--- src/rtl/multicycle_sequencer.sv ---
// Central control FSM for the multicycle MIPS core.
// Steps each instruction through FETCH, DECODE, EXEC, MEM, WB, JUMP and PCUPD.
// Each stage unit gets a level enable and is waited on through its done flag.
// Ports:
//   clk, rst                        clock, async active-high reset
//   start, stop                     leave IDLE / return to IDLE after retire
//   instr                           instruction word, valid with fetch_done
//   branch_taken                    ALU compare result, valid with alu_done
//   *_done                          unit completion flags (level)
//   *_en, jump                      unit enables (jump mirrors jump_en)
//   path_index                      decoded instruction class
//   pc_we, pc_src                   PC write strobe and source select
//   busy, error, err_code           status and sticky fault reporting
//   instr_count                     retired-instruction counter
module multicycle_sequencer #(
    parameter int unsigned TIMEOUT = 255,
    parameter int unsigned CNT_W   = 32
) (
    input  logic             clk,
    input  logic             rst,
    input  logic             start,
    input  logic             stop,
    input  logic [31:0]      instr,
    input  logic             branch_taken,
    input  logic             fetch_done,
    input  logic             alu_done,
    input  logic             mem_done,
    input  logic             wb_done,
    input  logic             jump_done,
    output logic             fetch_en,
    output logic             alu_en,
    output logic             mem_en,
    output logic             wb_en,
    output logic             jump_en,
    output logic             jump,
    output logic [3:0]       path_index,
    output logic             pc_we,
    output logic [1:0]       pc_src,
    output logic             busy,
    output logic             error,
    output logic [1:0]       err_code,
    output logic [CNT_W-1:0] instr_count
);

    localparam int unsigned TMO_W = 16;
    localparam logic [TMO_W-1:0] TMO_LAST = TMO_W'(TIMEOUT - 1);

    typedef enum logic [3:0] {
        S_IDLE, S_FETCH, S_DECODE, S_EXEC, S_MEM, S_WB, S_JUMP, S_PCUPD, S_HALT
    } state_t;

    state_t            state, next_state;
    logic [5:0]        op_q, fn_q;
    logic [TMO_W-1:0]  tmo_cnt;
    logic [3:0]        decode_c;
    logic              wait_c, unit_done_c, accept_c, expire_c;
    logic [1:0]        next_err_c, pc_src_c;
    logic              unused_c;

    // Only opcode and funct take part in sequencing.
    assign unused_c = ^instr[25:6];

    // Instruction class from opcode/funct.
    function automatic logic [3:0] decode(input logic [5:0] op, input logic [5:0] fn);
        logic [3:0] p;
        case (op)
            6'h00:                             p = (fn == 6'h08) ? 4'd8 : 4'd0;
            6'h08, 6'h0A, 6'h0C, 6'h0D, 6'h0F: p = 4'd1;
            6'h23:                             p = 4'd2;
            6'h2B:                             p = 4'd3;
            6'h04, 6'h05:                      p = 4'd4;
            6'h02:                             p = 4'd5;
            6'h03:                             p = 4'd6;
            default:                           p = 4'd15;
        endcase
        return p;
    endfunction

    assign decode_c = decode(op_q, fn_q);

    // Done of the unit owning the current wait state; done is ignored in
    // the entry cycle (tmo_cnt == 0), and done at the limit beats timeout.
    always_comb begin
        wait_c      = 1'b1;
        unit_done_c = 1'b0;
        case (state)
            S_FETCH: unit_done_c = fetch_done;
            S_EXEC:  unit_done_c = alu_done;
            S_MEM:   unit_done_c = mem_done;
            S_WB:    unit_done_c = wb_done;
            S_JUMP:  unit_done_c = jump_done;
            default: wait_c      = 1'b0;
        endcase
        accept_c = wait_c && unit_done_c && (tmo_cnt != '0);
        expire_c = wait_c && !accept_c && (tmo_cnt == TMO_LAST);
    end

    // Next-state logic.
    always_comb begin
        next_state = state;
        next_err_c = 2'd0;
        case (state)
            S_IDLE:   if (start) next_state = S_FETCH;
            S_FETCH:  if (accept_c) next_state = S_DECODE;
            S_DECODE: begin
                case (decode_c)
                    4'd15: begin
                        next_state = S_HALT;
                        next_err_c = 2'd1;
                    end
                    4'd5, 4'd6, 4'd8: next_state = S_JUMP;
                    default:          next_state = S_EXEC;
                endcase
            end
            S_EXEC: if (accept_c) begin
                case (path_index)
                    4'd2, 4'd3: next_state = S_MEM;
                    4'd4:       next_state = S_PCUPD;
                    default:    next_state = S_WB;
                endcase
            end
            S_MEM:   if (accept_c) next_state = (path_index == 4'd2) ? S_WB : S_PCUPD;
            S_WB:    if (accept_c) next_state = S_PCUPD;
            S_JUMP:  if (accept_c) next_state = (path_index == 4'd6) ? S_WB : S_PCUPD;
            S_PCUPD: next_state = stop ? S_IDLE : S_FETCH;
            S_HALT:  next_state = S_HALT;
            default: next_state = S_IDLE;
        endcase
        if (expire_c) begin
            next_state = S_HALT;
            next_err_c = 2'd2;
        end
    end

    // PC source chosen on entry to PCUPD; path 4 reaches PCUPD straight
    // from the alu_done cycle, so branch_taken is still valid here.
    always_comb begin
        pc_src_c = 2'd0;
        case (path_index)
            4'd5, 4'd6, 4'd8: pc_src_c = 2'd2;
            4'd4:             pc_src_c = branch_taken ? 2'd1 : 2'd0;
            default:          pc_src_c = 2'd0;
        endcase
    end

    // State register.
    always_ff @(posedge clk or posedge rst) begin
        if (rst) state <= S_IDLE;
        else     state <= next_state;
    end

    // Registered Moore outputs and datapath state.
    always_ff @(posedge clk or posedge rst) begin
        if (rst) begin
            fetch_en    <= 1'b0;
            alu_en      <= 1'b0;
            mem_en      <= 1'b0;
            wb_en       <= 1'b0;
            jump_en     <= 1'b0;
            jump        <= 1'b0;
            pc_we       <= 1'b0;
            busy        <= 1'b0;
            error       <= 1'b0;
            err_code    <= 2'd0;
            pc_src      <= 2'd0;
            path_index  <= 4'd0;
            instr_count <= '0;
            tmo_cnt     <= '0;
            op_q        <= 6'd0;
            fn_q        <= 6'd0;
        end else begin
            fetch_en <= (next_state == S_FETCH);
            alu_en   <= (next_state == S_EXEC);
            mem_en   <= (next_state == S_MEM);
            wb_en    <= (next_state == S_WB);
            jump_en  <= (next_state == S_JUMP);
            jump     <= (next_state == S_JUMP);
            pc_we    <= (next_state == S_PCUPD);
            busy     <= (next_state != S_IDLE) && (next_state != S_HALT);

            if (next_state != state) tmo_cnt <= '0;
            else if (wait_c)         tmo_cnt <= tmo_cnt + TMO_W'(1);

            if (state == S_FETCH && accept_c) begin
                op_q <= instr[31:26];
                fn_q <= instr[5:0];
            end

            if (state == S_DECODE) path_index <= decode_c;

            if (next_state == S_PCUPD) begin
                pc_src      <= pc_src_c;
                instr_count <= instr_count + CNT_W'(1);
            end

            if (next_state == S_HALT && state != S_HALT) begin
                error    <= 1'b1;
                err_code <= next_err_c;
            end
        end
    end

endmodule

--- config.mk ---
export PLATFORM = asap7
export DESIGN_NAME = multicycle_sequencer
export DESIGN_NICKNAME = d
export VERILOG_FILES = /design/src/rtl/multicycle_sequencer.sv
export SDC_FILE = /design/constraint.sdc
export NUM_CORES = 1
export LEC_CHECK = 0
export ABC_AREA = 1
export ABC_CLOCK_PERIOD_IN_PS = 273
export BUFFER_PORTS_ARGS = -buffer_cell BUFx2_ASAP7_75t_R
export CAP_MARGIN = 20
export CORE_MARGIN = 2
export CORE_UTILIZATION = 45
export CORNER = BC
export DETAILED_ROUTE_END_ITERATION = 8
export PLACE_DENSITY = 0.69
export SLEW_MARGIN = 25
export SYNTH_ARGS = -nofsm -noshare
export SYNTH_HDL_FRONTEND = slang
export SYNTH_SLANG_ARGS = --single-unit
--- constraint.sdc ---
# times in ps, capacitances in fF
create_clock -name clk -period 273 [get_ports clk]
set_input_delay 27.3 -clock clk [delete_from_list [all_inputs] [get_ports clk]]
set_output_delay 27.3 -clock clk [all_outputs]
set_load 5 [all_outputs]
==> run metrics <==
status=finished, violations left; failing checks=negative setup slack; fin crit share=104%; final wirelength=1.71 mm; Worst-path clk slew=23 ps; max_cap viols=0; CP max FO=34; Worst Setup End Kind=flop; Hold Vio Cnt, Final=0; Cell Area, Synth=86.5 µm²; worst vdd ir=0.0109 V; Clock power frac=13.2%; final-report max-slew violation count=0; Layout Nets=930; DRC errors left=0; pre-CTS setup slack=-12.5 ps; register area share after synthesis=35.0%; drt pass-1 iters=2; CP Class=reg -> reg; startpoint types=flop; Tmin final=284 ps; Clock Skew=4.44 ps; crit-path max cell delay=48 ps; Yosys reg bits=80; Root Driver=BUFx4; fmax=3.52 GHz; Via Count=5996; Hold Path Class=in -> async; Initial Utilization=46.6%; Sw Ratio=48.1%; GRT Residual Overflow=0; WP depth=12; setup TNS=-290 ps; routed len/inst=1.72 µm; Pleak=0.0657 µW; Top FF cell, synth=DFFASRHQNx1; Layout Utilization=59.6%; # setup viols final=48; RSZ-0062 raised after global routing=true; pin count of the biggest net entering global routing=41; post-route ant nets=0; NetSw=1100 µW; Crit path buffers/inverters=4; first-pass GRT wire length=2.80 mm; die area=319 µm²; worst rel slew slack=69.9%; fraction of power consumed by combinational cells=66.3%; Synth top area share=35.0%; async set-reset flop share out of synthesis=100%; GP Congestion=0.572; die height=17.9 µm; TritonCTS clock tree=done; area leader, netlist=DFFASRHQNx1; Top Ports=91; cts bufs inserted=9; drt initial violations=118; highest-delay cell along the critical path=DFFASRHQNx1; number of port buffers=70; most frequent cell after synthesis=NAND2x1; hpwl dp=1.33 mm; Worst Max-Slew Pin Slew=96.2 ps; Critical Path AT=320 ps; Mapped Cells=633; Yosys warning total=1; Vias/cell=6.04; synth top area cells=DFFASRHQNx1 35%, NAND2x1 13%, NAND3x1 7.6%, XOR2x2 7.2%, NOR2x1 6.5%; power per cell area=20600 nW/µm²; clk buf depth=2; critical path required time=309 ps; area grow syn2layout=28.0%; Chip Width=17.9 µm; GRT Util Overall=6.61%; H-Tree Depth=3; top cells by instance count after synthesis=132 x NAND2x1, 94 x INVx1, 80 x DFFASRHQNx1, 64 x NOR2x1, 41 x NAND3x1; core area=186 µm²; row count=50; Worst-Skew Late Latency=50 ps; clock sinks=80; Internal=1190 µW; share of layout cells above drive strength 1=35.6%; Crit path max-delay family=buffers and inverters; Reg power frac=20.4%; syn_area_per_cell=0.137 µm²; vias in the first global route=5851; Netlist cell types=36; FF-to-FF path depth=12; ant diodes=0; final worst slack=-10.9 ps; worst path cell trace=BUFx6f > NOR2x2 > AND3x1 > NOR2x1 > AOI21x1 > BUFx3 > BUFx3 > OAI21x1 > AOI21x1 > BUFx24 > NAND3x1 > NAND2x1
worst min-delay path: stages:
cell and delay (ps):
BUFx2 10, BUFx2 13, INVx2 22
metal layers:
| layer | wire (µm) | GRT usage, % | vias up | share of wire (%) |
|---|---|---|---|---|
| M1 | - | - | 2393 | - |
| M7 | 0 | 0 | - | 0 |
| M6 | 0 | 0 | 0 | 0 |
| M2 | 649 | 13.9 | 3324 | 38 |
| M5 | 34 | 1.23 | 0 | 2.0 |
| M3 | 904 | 14.6 | 239 | 53 |
| M4 | 119 | 2.17 | 40 | 7.0 |
registers in the layout, summed over array words and instances (netlist names):
register / flops
instr_count: 32
tmo_cnt: 16
fn_q: 6
op_q: 6
path_index: 4
state: 4
err_code: 2
pc_src: 2
alu_en: 1
busy: 1
error: 1
fetch_en: 1
jump: 1
mem_en: 1
pc_we: 1
wb_en: 1
layout make-up:
type	instances	area, µm²
flip-flops and latches	80	30.3
repair buffers	188	17.4
tie cells	80	3.50
clock buffers	11	1.33
multi-input cells	431	50.4
inverters	98	4.53
clock inverters	5	0.452
well taps	100	2.92
fillers	972	75.1
power groups by stage:
stage	logic, µW	registers, µW	clock network (µW)
final	1520	467	303
after global routing	1580	471	321
after CTS	1500	468	308
after detailed placement	1350	479	0
after global placement	1340	477	0
after floorplan	1070	477	0
cell usage in the layout, fill, tap and decap left out, types with 2 or more instances in the layout:
cell	n
INVx3	2
BUFx3	72
INVx1	92
NOR3x1	12
OAI21x1	12
AO21x1	14
OR4x2	3
NOR3x2	10
BUFx4	9
AND3x1	24
XNOR2x2	4
NAND3x1	38
AOI211x1	3
BUFx6f	17
OR4x1	4
NOR2x1	61
AND2x2	15
AND4x1	9
NAND2x1	125
XOR2x2	39
NAND2x2	12
NAND3x2	4
BUFx12f	5
OA21x2	11
NOR2x2	6
DFFASRHQNx1	80
OR5x1	2
OR3x4	2
INVx4	4
INVx5	2
AOI22x1	5
BUFx2	92
TIEHIx1	80
INVx2	2
AOI21x1	14
per-stage QoR:
step	instances	power, µW	cell area [µm²]	hold WS (ps)
3_3_place_gp	937	1820	104	37.2
6_report	993	2290	111	2.09
3_5_place_dp	937	1830	104	38.1
5_1_grt	993	2370	111	2.55
2_1_floorplan	712	1540	90.4	32.2
4_1_cts	990	2270	110	2.49
final timing paths:
kind                                    from               to  slack [ps]
worst max register to register      state[0]  instr_count[19]         -11
worst max-delay path                state[0]  instr_count[19]         -11
min in group clk                branch_taken        pc_src[0]           7
max in group asynchronous                rst   instr_count[4]         197
worst min register to register         error            error          38
worst min-delay path                     rst      err_code[0]           2
timing repair:
| action | CTS | global route |
|---|---|---|
| endpoints found under the hold margin | 32 | 0 |
| pin swaps | 18 | 12 |
| hold buffers | 20 | 0 |
| gates resized for setup | 20 | 13 |
| cloned | 3 | 0 |
| setup buffers | 16 | 4 |
| endpoints found under the setup margin | 51 | 55 |
kinds of logic after synthesis:
logic type             count (synthesis)  synth area share (%)
AO/OA/AOI/OAI                         60                  7.80
XOR/XNOR                              43                  7.97
buffers and inverters                121                  7.90
flip-flops                            80                  35.0
other                                  1                0.0505
AND/OR/NAND/NOR                      328                  41.2
No activity file was read; power rests on OpenSTA's default activity.
